The PDK used here is ASAP7 with modified .lib files: the timing, capacitance and power values were changed, while the .lef, .gds and wire RC files are unchanged. All results below are for the modified .lib, and differ from what the original PDK gives.

===== src/rtl/cache_control.sv =====
// Control FSM for the 2-way write-back, write-allocate L1 cache.
// Drives datapath enables and the pmem writeback/fill handshake.
module cache_control #(
  parameter int CNT_WIDTH = 16
) (
  input  logic                 clk,
  input  logic                 rst_n,
  input  logic                 mem_read,
  input  logic                 mem_write,
  output logic                 mem_resp,
  output logic                 pmem_read,
  output logic                 pmem_write,
  input  logic                 pmem_resp,
  input  logic                 ishit_w1,
  input  logic                 ishit_w2,
  input  logic                 isdirty_w1,
  input  logic                 isdirty_w2,
  input  logic                 lru_out,
  output logic                 load_dirty_w1,
  output logic                 load_dirty_w2,
  output logic                 load_valid_w1,
  output logic                 load_valid_w2,
  output logic                 load_tag_w1,
  output logic                 load_tag_w2,
  output logic                 load_datastore_w1,
  output logic                 load_datastore_w2,
  output logic                 load_lru,
  output logic                 datastore_in_mux_sel,
  output logic [1:0]           pmem_address_mux_sel,
  output logic [CNT_WIDTH-1:0] hit_count,
  output logic [CNT_WIDTH-1:0] miss_count,
  output logic [CNT_WIDTH-1:0] wb_count
);

  typedef enum logic [1:0] {
    CHECK     = 2'd0,
    WRITEBACK = 2'd1,
    ALLOCATE  = 2'd2
  } state_t;

  state_t state_q, state_d;
  logic   victim_q;
  logic   miss_pending_q;
  logic   req, hit, vic_dirty;
  logic   hit_ev, miss_ev, wb_ev;

  assign req       = mem_read | mem_write;
  assign hit       = ishit_w1 | ishit_w2;
  assign vic_dirty = lru_out ? isdirty_w2 : isdirty_w1;

  always_comb begin
    state_d              = state_q;
    mem_resp             = 1'b0;
    pmem_read            = 1'b0;
    pmem_write           = 1'b0;
    load_dirty_w1        = 1'b0;
    load_dirty_w2        = 1'b0;
    load_valid_w1        = 1'b0;
    load_valid_w2        = 1'b0;
    load_tag_w1          = 1'b0;
    load_tag_w2          = 1'b0;
    load_datastore_w1    = 1'b0;
    load_datastore_w2    = 1'b0;
    load_lru             = 1'b0;
    datastore_in_mux_sel = 1'b0;
    pmem_address_mux_sel = 2'b10;
    hit_ev               = 1'b0;
    miss_ev              = 1'b0;
    wb_ev                = 1'b0;
    // Outputs are forced idle while reset is held, even with a request.
    if (rst_n) begin
      unique case (state_q)
        CHECK: begin
          if (req && hit) begin
            mem_resp = 1'b1;
            hit_ev   = 1'b1;
            load_lru = (lru_out == ishit_w2);
            if (mem_write) begin
              load_datastore_w1 = ~ishit_w2;
              load_dirty_w1     = ~ishit_w2;
              load_datastore_w2 = ishit_w2;
              load_dirty_w2     = ishit_w2;
            end
          end else if (req) begin
            miss_ev = 1'b1;
            state_d = vic_dirty ? WRITEBACK : ALLOCATE;
          end
        end
        WRITEBACK: begin
          pmem_write           = 1'b1;
          pmem_address_mux_sel = {1'b0, victim_q};
          if (pmem_resp) begin
            wb_ev   = 1'b1;
            state_d = ALLOCATE;
          end
        end
        ALLOCATE: begin
          pmem_read = 1'b1;
          if (pmem_resp) begin
            datastore_in_mux_sel = 1'b1;
            load_datastore_w1    = ~victim_q;
            load_tag_w1          = ~victim_q;
            load_valid_w1        = ~victim_q;
            load_datastore_w2    = victim_q;
            load_tag_w2          = victim_q;
            load_valid_w2        = victim_q;
            state_d              = CHECK;
          end
        end
        default: state_d = CHECK;
      endcase
    end
  end

  always_ff @(posedge clk or negedge rst_n) begin
    if (!rst_n) begin
      state_q        <= CHECK;
      victim_q       <= 1'b0;
      miss_pending_q <= 1'b0;
      hit_count      <= '0;
      miss_count     <= '0;
      wb_count       <= '0;
    end else begin
      state_q <= state_d;
      if (miss_ev) begin
        victim_q       <= lru_out;
        miss_pending_q <= 1'b1;
        miss_count     <= miss_count + CNT_WIDTH'(1);
      end
      // The hit that completes a fill is not a new hit.
      if (hit_ev) begin
        miss_pending_q <= 1'b0;
        if (!miss_pending_q)
          hit_count <= hit_count + CNT_WIDTH'(1);
      end
      if (wb_ev)
        wb_count <= wb_count + CNT_WIDTH'(1);
    end
  end

endmodule


===== config.mk =====
export PLATFORM = asap7
export DESIGN_NAME = cache_control
export DESIGN_NICKNAME = d
export VERILOG_FILES = /design/src/rtl/cache_control.sv
export SDC_FILE = /design/constraint.sdc
export NUM_CORES = 1
export LEC_CHECK = 0
export BUFFER_PORTS_ARGS = -buffer_cell BUFx2_ASAP7_75t_R
export CORE_AREA = 0.8 0.8 9.7 9.9
export CORNER = TC
export CTS_CLUSTER_DIAMETER = 8
export DETAILED_ROUTE_END_ITERATION = 8
export DIE_AREA = 0 0 10.5 10.7
export PLACE_DENSITY = 0.8
export SLEW_MARGIN = 20
export SYNTH_ARGS = -nofsm -noshare
export SYNTH_HDL_FRONTEND = slang
export SYNTH_SLANG_ARGS = --single-unit
export TC_NLDM_LIB_FILES = /design/modified/asap7sc7p5t_AO_RVT_TT_nldm_211120.lib /design/modified/asap7sc7p5t_INVBUF_RVT_TT_nldm_220122.lib /design/modified/asap7sc7p5t_OA_RVT_TT_nldm_211120.lib /design/modified/asap7sc7p5t_SIMPLE_RVT_TT_nldm_211120.lib /design/modified/asap7sc7p5t_SEQ_RVT_TT_nldm_220123.lib
export TNS_END_PERCENT = 5

===== constraint.sdc =====
# times in ps, capacitances in fF
create_clock -name clk -period 780 [get_ports clk]
set_input_delay 0 -clock clk [delete_from_list [all_inputs] [get_ports clk]]
set_output_delay 0 -clock clk [all_outputs]
set_load 1 [all_outputs]

===== asap7_excerpts/config.mk =====
# From asap7/config.mk (excerpt)
# A value set with ?= is a default, which the design's own settings replace.
export DONT_USE_CELLS          = *x1p*_ASAP7* *xp*_ASAP7*
export DONT_USE_CELLS          += SDF* ICG*
export IO_PLACER_H             ?= M4
export IO_PLACER_V             ?= M5
export PLACE_DENSITY ?= 0.60
export MIN_ROUTING_LAYER       ?= M2
export MIN_CLK_ROUTING_LAYER   ?= M4
export MAX_ROUTING_LAYER       ?= M7

===== asap7_excerpts/tech.lef =====
# From asap7/lef/asap7_tech_1x_201209.lef (excerpt)
LAYER M2
  TYPE ROUTING ;
  DIRECTION HORIZONTAL ;
  WIDTH 0.018 ;
  PITCH 0.045 0.036 ;
END M2
LAYER M3
  TYPE ROUTING ;
  DIRECTION VERTICAL ;
  PITCH 0.036 ;
  WIDTH 0.018 ;
END M3
LAYER M4
  TYPE ROUTING ;
  DIRECTION HORIZONTAL ;
  PITCH 0.048 ;
  WIDTH 0.024 ;
END M4
LAYER M5
  TYPE ROUTING ;
  DIRECTION VERTICAL ;
  PITCH 0.048 ;
  WIDTH 0.024 ;
END M5
LAYER M6
  TYPE ROUTING ;
  DIRECTION HORIZONTAL ;
  PITCH 0.064 ;
  WIDTH 0.032 ;
END M6
LAYER M7
  TYPE ROUTING ;
  DIRECTION VERTICAL ;
  PITCH 0.064 ;
  WIDTH 0.032 ;
  TYPE ROUTING ;
  DIRECTION VERTICAL ;
END M7
# From asap7/lef/asap7sc7p5t_28_R_1x_220121a.lef (excerpt)
SITE asap7sc7p5t
  CLASS CORE ;
  SIZE 0.054 BY 0.270 ;
END asap7sc7p5t

===== asap7_excerpts/setRC.tcl =====
# From asap7/setRC.tcl (excerpt)
# Resistance in kohm and capacitance in fF, per um of wire. Final timing uses extracted values instead.
set_layer_rc -layer M2 -resistance 4.62311E-02 -capacitance 1.84542E-01
set_layer_rc -layer M3 -resistance 3.63251E-02 -capacitance 1.53955E-01
set_layer_rc -layer M4 -resistance 2.03083E-02 -capacitance 1.89434E-01
set_layer_rc -layer M5 -resistance 1.93005E-02 -capacitance 1.71593E-01
set_layer_rc -layer M6 -resistance 1.18619E-02 -capacitance 1.76146E-01
set_layer_rc -layer M7 -resistance 1.25311E-02 -capacitance 1.47030E-01
set_wire_rc -signal -resistance 3.23151E-02 -capacitance 1.73323E-01
set_wire_rc -clock -resistance 5.13971E-02 -capacitance 1.44549E-01

===== asap7_excerpts/modified/cells.lib =====
/* Modified .lib (not the original ASAP7 values) */
/* Excerpt of the modified library that the flow read. It holds, for a selection of cell families,
   the type with the most instances after synthesis. It also covers part of the worst setup path
   after layout. Some of that path's arcs have their delay table, with only the index points near
   the path's slews and loads. Further tables are examples, with their first few index points only.
   All files have the units and conditions of the first. Everything else is left out. */
/* /design/modified/asap7sc7p5t_AO_RVT_TT_nldm_211120.lib (modified) */
library (asap7sc7p5t_AO_RVT_TT_nldm_211120) {
  delay_model : table_lookup;
  capacitive_load_unit (1,ff);
  leakage_power_unit : "1pW";
  time_unit : "1ps";
  voltage_unit : "1V";
  nom_voltage : 0.7;
  lu_table_template (delay_template_7x7_x1) {
    variable_1 : input_net_transition;
    variable_2 : total_output_net_capacitance;
  }
  cell (AO21x1_ASAP7_75t_R) {
    area : 0.08748;
    leakage_power () {
      value : 66.7332;
    }
    pin (Y) {
      direction : output;
      function : "(A1 * A2) + (B)";
      timing () {
        related_pin : "A2";
        timing_sense : positive_unate;
        timing_type : combinational;
        cell_rise (delay_template_7x7_x1) {
          index_1 ("20, 40");
          index_2 ("0.72, 1.44, 2.88");
          values ( \
            "20.7986, 24.0156, 29.9274", \
            "24.7294, 28.0312, 34.0944" \
          );
        }
      }
    }
    pin (A1) {
      direction : input;
      capacitance : 0.622748;
    }
    pin (A2) {
      direction : input;
      capacitance : 0.638422;
    }
    pin (B) {
      direction : input;
      capacitance : 0.639225;
    }
  }
}
/* /design/modified/asap7sc7p5t_INVBUF_RVT_TT_nldm_220122.lib (modified) */
library (asap7sc7p5t_INVBUF_RVT_TT_nldm_211120) {
  lu_table_template (delay_template_7x7_x1) {
    variable_1 : input_net_transition;
    variable_2 : total_output_net_capacitance;
  }
  power_lut_template (power_template_7x7_x1) {
    variable_1 : input_transition_time;
    variable_2 : total_output_net_capacitance;
  }
  cell (BUFx2_ASAP7_75t_R) {
    area : 0.0729;
    leakage_power () {
      value : 126.876;
    }
    pin (Y) {
      direction : output;
      function : "A";
      timing () {
        related_pin : "A";
        timing_sense : positive_unate;
        timing_type : combinational;
        cell_rise (delay_template_7x7_x1) {
          index_1 ("10, 20, 40");
          index_2 ("1.44, 2.88");
          values ( \
            "24.6197, 28.8903", \
            "28.87, 33.1695", \
            "35.9178, 40.352" \
          );
        }
      }
    }
    pin (A) {
      direction : input;
      capacitance : 0.534279;
    }
  }
  cell (INVx1_ASAP7_75t_R) {
    area : 0.04374;
    leakage_power () {
      value : 40.927;
    }
    pin (Y) {
      direction : output;
      function : "!A";
      timing () {
        related_pin : "A";
        timing_sense : negative_unate;
        timing_type : combinational;
        cell_rise (delay_template_7x7_x1) {
          index_1 ("80, 160");
          index_2 ("1.44, 2.88");
          values ( \
            "37.6852, 51.9125", \
            "51.3283, 71.1017" \
          );
        }
      }
      internal_power () {
        related_pin : "A";
        rise_power (power_template_7x7_x1) {
          index_1 ("5, 10");
          index_2 ("0.72, 1.44");
          values ( \
            "0.170206, 0.17466", \
            "0.162732, 0.166933" \
          );
        }
      }
    }
    pin (A) {
      direction : input;
      capacitance : 0.781109;
    }
  }
}
/* /design/modified/asap7sc7p5t_OA_RVT_TT_nldm_211120.lib (modified) */
library (asap7sc7p5t_OA_RVT_TT_nldm_211120) {
  lu_table_template (delay_template_7x7_x1) {
    variable_1 : input_net_transition;
    variable_2 : total_output_net_capacitance;
  }
  cell (OAI21x1_ASAP7_75t_R) {
    area : 0.11664;
    leakage_power () {
      value : 103.663;
    }
    pin (Y) {
      direction : output;
      function : "(!A1 * !A2) + (!B)";
      timing () {
        related_pin : "A1";
        timing_sense : negative_unate;
        timing_type : combinational;
        cell_rise (delay_template_7x7_x1) {
          index_1 ("5, 10");
          index_2 ("0.72, 1.44, 2.88");
          values ( \
            "11.778, 15.0268, 21.4744", \
            "13.5074, 16.7888, 23.2771" \
          );
        }
      }
    }
    pin (A1) {
      direction : input;
      capacitance : 1.29038;
    }
    pin (A2) {
      direction : input;
      capacitance : 1.1049;
    }
    pin (B) {
      direction : input;
      capacitance : 1.4508;
    }
  }
}
/* /design/modified/asap7sc7p5t_SIMPLE_RVT_TT_nldm_211120.lib (modified) */
library (asap7sc7p5t_SIMPLE_RVT_TT_nldm_211120) {
  lu_table_template (delay_template_7x7_x1) {
    variable_1 : input_net_transition;
    variable_2 : total_output_net_capacitance;
  }
  power_lut_template (power_template_7x7_x1) {
    variable_1 : input_transition_time;
    variable_2 : total_output_net_capacitance;
  }
  cell (AND2x2_ASAP7_75t_R) {
    area : 0.08748;
    leakage_power () {
      value : 139.301;
    }
    pin (Y) {
      direction : output;
      function : "(A * B)";
      timing () {
        related_pin : "B";
        timing_sense : positive_unate;
        timing_type : combinational;
        cell_rise (delay_template_7x7_x1) {
          index_1 ("40, 80");
          index_2 ("1.44, 2.88");
          values ( \
            "43.1947, 48.6208", \
            "53.1694, 58.6546" \
          );
        }
      }
    }
    pin (A) {
      direction : input;
      capacitance : 0.584824;
    }
    pin (B) {
      direction : input;
      capacitance : 0.63685;
    }
  }
  cell (NAND2x1_ASAP7_75t_R) {
    area : 0.08748;
    leakage_power () {
      value : 45.6178;
    }
    pin (Y) {
      direction : output;
      function : "(!A) + (!B)";
      timing () {
        related_pin : "A";
        timing_sense : negative_unate;
        timing_type : combinational;
        cell_rise (delay_template_7x7_x1) {
          index_1 ("5, 10");
          index_2 ("0.72, 1.44");
          values ( \
            "13.2827, 17.0769", \
            "15.4784, 19.3971" \
          );
        }
      }
    }
    pin (A) {
      direction : input;
      capacitance : 0.950576;
    }
    pin (B) {
      direction : input;
      capacitance : 0.950718;
    }
  }
  cell (NOR2x1_ASAP7_75t_R) {
    area : 0.08748;
    leakage_power () {
      value : 64.009;
    }
    pin (Y) {
      direction : output;
      function : "(!A * !B)";
      timing () {
        related_pin : "A";
        timing_sense : negative_unate;
        timing_type : combinational;
        cell_rise (delay_template_7x7_x1) {
          index_1 ("5, 10");
          index_2 ("0.72, 1.44, 2.88");
          values ( \
            "9.11622, 11.872, 17.301", \
            "10.5931, 13.3707, 18.8279" \
          );
        }
      }
    }
    pin (A) {
      direction : input;
      capacitance : 1.3218;
    }
    pin (B) {
      direction : input;
      capacitance : 1.34268;
    }
  }
  cell (OR4x1_ASAP7_75t_R) {
    area : 0.10206;
    leakage_power () {
      value : 44.4134;
    }
    pin (Y) {
      direction : output;
      function : "(A) + (B) + (C) + (D)";
      timing () {
        related_pin : "A";
        timing_sense : positive_unate;
        timing_type : combinational;
        cell_rise (delay_template_7x7_x1) {
          index_1 ("5, 10, 20");
          index_2 ("0.72, 1.44");
          values ( \
            "12.9566, 15.8997", \
            "14.5837, 17.5129", \
            "17.382, 20.3129" \
          );
        }
      }
    }
    pin (A) {
      direction : input;
      capacitance : 0.769066;
    }
    pin (B) {
      direction : input;
      capacitance : 0.711893;
    }
    pin (C) {
      direction : input;
      capacitance : 0.706632;
    }
    pin (D) {
      direction : input;
      capacitance : 0.731729;
    }
  }
  cell (TIEHIx1_ASAP7_75t_R) {
    area : 0.04374;
    leakage_power () {
      value : 0.552405;
    }
    pin (H) {
      direction : output;
      function : "1";
    }
  }
  cell (XNOR2x2_ASAP7_75t_R) {
    area : 0.16038;
    leakage_power () {
      value : 172.672;
    }
    pin (Y) {
      direction : output;
      function : "(A * B) + (!A * !B)";
      timing () {
        related_pin : "A";
        timing_sense : positive_unate;
        timing_type : combinational;
        when : "B";
        cell_rise (delay_template_7x7_x1) {
          index_1 ("5, 10");
          index_2 ("1.44, 2.88, 5.76");
          values ( \
            "39.9959, 46.7458, 58.3375", \
            "42.1047, 48.8538, 60.4478" \
          );
        }
      }
      internal_power () {
        related_pin : "B";
        when : "!A";
        rise_power (power_template_7x7_x1) {
          index_1 ("5, 10");
          index_2 ("1.44, 2.88");
          values ( \
            "0.778609, 0.791071", \
            "0.772314, 0.78426" \
          );
        }
      }
    }
    pin (A) {
      direction : input;
      capacitance : 1.38117;
    }
    pin (B) {
      direction : input;
      capacitance : 1.33529;
    }
  }
}
/* /design/modified/asap7sc7p5t_SEQ_RVT_TT_nldm_220123.lib (modified) */
library (asap7sc7p5t_SEQ_RVT_TT_nldm_220123) {
  lu_table_template (delay_template_7x7) {
    variable_1 : input_net_transition;
    variable_2 : total_output_net_capacitance;
  }
  power_lut_template (passive_power_template_7x1) {
    variable_1 : input_transition_time;
  }
  cell (DFFASRHQNx1_ASAP7_75t_R) {
    area : 0.37908;
    leakage_power () {
      value : 187.561;
    }
    pin (QN) {
      direction : output;
      function : "IQN";
      timing () {
        related_pin : "CLK";
        timing_sense : non_unate;
        timing_type : rising_edge;
        cell_fall (delay_template_7x7) {
          index_1 ("20, 40, 80");
          index_2 ("5.76, 11.52");
          values ( \
            "132.893, 166.406", \
            "141.685, 175.221", \
            "154.433, 187.975" \
          );
        }
      }
    }
    pin (CLK) {
      direction : input;
      capacitance : 0.486044;
      internal_power () {
        when : "(!D * !RESETN * !SETN * !QN)";
        rise_power (passive_power_template_7x1) {
          index_1 ("5, 10");
          values ( \
            "0.400521, 0.396162" \
          );
        }
      }
    }
    pin (D) {
      direction : input;
      capacitance : 0.589763;
    }
    pin (RESETN) {
      direction : input;
      capacitance : 0.776779;
    }
    pin (SETN) {
      direction : input;
      capacitance : 1.13342;
    }
    ff (IQN,IQNN) {
      clear : "!SETN";
      clocked_on : "CLK";
      next_state : "!D";
      preset : "!RESETN";
    }
  }
}

Results with the modified .lib:
## Use of the excerpt's cells after synthesis

Cells by type:

| cell | number | area of all instances (um^2) |
|---|---|---|
| INVx1 | 56 | 2.449 |
| DFFASRHQNx1 | 52 | 19.712 |
| XNOR2x2 | 22 | 3.528 |
| OR4x1 | 22 | 2.245 |
| AND2x2 | 13 | 1.137 |
| OAI21x1 | 9 | 1.050 |
| BUFx2 | 7 | 0.510 |
| AO21x1 | 4 | 0.350 |
| NOR2x1 | 4 | 0.350 |
| NAND2x1 | 2 | 0.175 |
| TIEHIx1 | 1 | 0.044 |
| other types (19) | 84 | 10.279 |
| total | 276 | 41.830 |

## Slew, load and delay along the final worst setup path

Loads are pin plus wire capacitance. Wire resistance can move a delay away from a plain table lookup.

- Path kind: flip-flop to output port
- Clock arrival at the launching flip-flop: 77.8 ps

Arc by arc:

| cell | timing arc | edge in and out | input wire delay (ps) | input transition (ps) | load (fF) | cell delay (ps) | output arrival (ps) |
|---|---|---|---|---|---|---|---|
| DFFASRHQNx1 | CLK to QN | rise to fall | 0.0 | 62.7 | 8.74 | 166.1 | 243.9 |
| INVx1 | A to Y | fall to rise | 0.3 | 122.0 | 1.58 | 46.4 | 290.7 |
| AND3x1 | A to Y | rise to rise | 0.2 | 55.1 | 3.04 | 65.7 | 356.5 |
| AND2x2 | B to Y | rise to rise | 0.2 | 51.4 | 2.20 | 48.8 | 405.6 |
| AO21x1 | A2 to Y | rise to rise | 0.1 | 23.9 | 0.81 | 21.9 | 427.6 |
| BUFx2 | A to Y | rise to rise | 0.1 | 12.1 | 1.16 | 24.7 | 452.4 |

- Data arrival time: 452.5 ps
- Data required time: 780.0 ps
- Slack: 327.5 ps

Results with the modified .lib:
==> metrics.txt <==
status finished, final reports clean; remaining antenna violation count after routing 0; wire per inst 1.55 um; cell count after synthesis 276; global-route wire length before repair 1230 um; Slew Limit Fails 0; Max stage delay cell, worst path DFFASRHQNx1; Pre-Repair DR Iteration Count 4; Residual DRC 0; Clock Latency Late Sink 80 ps; Final WS setup 328 ps; chip height 10.7 um; CP peak stage delay 166 ps; clk slew on worst S/H paths 63 ps; die width 10.5 um; CP top delay family flip-flops; total number of vias 2828; CTS tree done; sequential area share after synthesis 0.471; Clock Sinks 52; dpl cells 449; core area 78.9 sq um; Area after DPL 49.6 sq um; H-Tree Depth 2; vias per inst 5.97; Yosys top cell by area DFFASRHQNx1; Ports 73; non-filler cells, final 474; Initial DRC Count 95; Data arrival, critical path 452 ps; postcts setup bufs 0; GRT Util Overall 0.0838; Clock Skew 9.09 ps; ant diodes 0; leak pwr 0.0296 uW; crit path time final 452 ps; std cell rows 33; Synth Register Bits 52; critical path class flip-flop to primary output; Final Util 0.653; Die Footprint 112 sq um; RSZ-0062 raised after global routing false; total global routing overflow 0; pre-CTS WS 368 ps; Setup TNS 0 ps; Netlist cell types 30; Ys Warns 1; worst path buffer plus inverter count 2; Mapped Area 41.8 sq um; required time of the critical path 780 ps; layout filler cell count 426; startpoint class of the critical path flip-flop; drt total wl 735 um; syn_area_per_cell 0.152 sq um; Root Buffer BUFx2; # port buffers 72; Synth top area share 0.471; async set-or-reset flop fraction in the synthesized netlist 1.00; peak supply drop 1.45 mV; period utilisation layout 0.580; Nets 417; cell chain of the critical path INVx1 > AND3x1 > AND2x2 > AO21x1 > BUFx2; GP Congestion 0.537; Fmax 2.21 GHz; setup violators final 0; top_reg_cell synth DFFASRHQNx1; total power per unit cell area 4890 nW/um^2; crit path max fanout 7; Fin. Hold Viols 0; CP endpoint kind primary output; final instance area 51.5 sq um; largest net degree at the start of global routing 44; Rel. slew slack 0.444; P&R area growth vs syn 23.1%; share of layout cells above drive strength 1 0.365; total CTS buffers 5; measured slew at the worst slew-check pin 178 ps; vias in the first global route 2736; Max Buffers Root-to-Sink 2; DP HPWL 556 um; Initial Utilization 0.530; maxcap violations 0; hold crit path type input pin to flip-flop; largest cells by area after synthesis DFFASRHQNx1 47%, XNOR2x2 8.4%, XNOR2x1 7.9%
-- sequential cells by signal, summed over array words and instances, names as in the netlist --
name / cells
miss_count: 16
state_q: 2
miss_pending_q: 1
wb_count: 16
victim_q: 1
hit_count: 16
-- stage by stage --
stage / hold slack (ps) / total power (uW)
after global routing: 0.807 / 260
final: 2.30 / 252
after global placement: 6.32 / 205
after floorplan: -32.8 / 187
after detailed placement: 7.15 / 207
after CTS: 2.20 / 253
-- Yosys cell counts (2+ instances only) --
| master | count |
|---|---|
| OA21x2 | 2 |
| INVx1 | 56 |
| AO21x1 | 4 |
| XNOR2x1 | 19 |
| DFFASRHQNx1 | 52 |
| OAI21x1 | 9 |
| OR3x1 | 17 |
| BUFx2 | 7 |
| OR4x1 | 22 |
| OR5x1 | 12 |
| NOR2x1 | 4 |
| AND2x2 | 13 |
| NAND2x1 | 2 |
| XNOR2x2 | 22 |
| BUFx6f | 5 |
| OR2x2 | 8 |
| AND3x1 | 6 |
| BUFx3 | 4 |
-- area by class of cell --
type,count,area (sq um),area share
Tap cell,66,1.92,0.0374
Inverter,56,2.45,0.0476
Clock inverter,2,0.160,0.00311
Timing Repair Buffer,90,6.58,0.128
Multi-Input combinational cell,150,17.9,0.348
Clock buffer,6,0.481,0.00934
Tie cell,52,2.27,0.0442
Sequential cell,52,19.7,0.383
-- final timing paths --
path | cells past startpoint | to | slack (ps) | start
min in group asynchronous | 5 | miss_count[1] | 12 | rst_n
max reg2reg | 4 | hit_count[10] | 355 | state_q[0]
min reg2reg | 2 | wb_count[15] | 113 | wb_count[15]
min | 6 | state_q[1] | 2 | isdirty_w1
max in group asynchronous | 5 | wb_count[0] | 683 | rst_n
max | 5 | load_datastore_w2 | 328 | state_q[1]
-- cells in the final DEF, fill, tap and decap left out, types with 2 or more instances in the layout --
master        n
BUFx2        94
INVx1        56
DFFASRHQNx1  52
TIEHIx1      52
XNOR2x2      22
OR4x1        22
XNOR2x1      19
OR3x1        17
AND2x2       13
OR5x1        12
OAI21x1       9
OR2x2         8
AND3x1        6
NOR2x1        4
AO21x1        4
OA21x2        2
NAND2x1       2
-- logic make-up (layout without fill, tap and decap cells) --
kind of cell           after synthesis  after routing  synth area share
AO/OA/AOI/OAI                       18             18            0.0474
AND/OR/NAND/NOR                     91             91             0.217
other                                1             52           0.00105
buffers and inverters               73            154            0.0993
flip-flops                          52             52             0.471
XOR/XNOR                            41             41             0.164
-- routing by layer --
metal,track usage,vias up,wire (um)
M1,-,1066,-
M2,0.185,1545,259
M3,0.168,170,378
M4,0.0314,47,65
M5,0.0259,0,33
M6,0,0,0
M7,0,-,0
-- tightest hold or removal path: stages --
cell and delay (ps):
BUFx2 17, BUFx2 21, AO21x1 20, AO221x1 29, AOI21x1 9, BUFx2 23
-- what timing repair did --
item	4_1_cts	5_1_grt
resized for setup	0	0
hold buffers	17	0
endpoints found under the hold margin	30	0
-- where the power goes --
group	switching, uW	total (uW)	internal, uW	leakage (uW)
Combinational	32.8	82.7	49.9	0.0237
Sequential	19.5	126	107	0.00528
Clock	27.1	43.2	16.1	0.000587
Power figures use the tool's default switching activity.
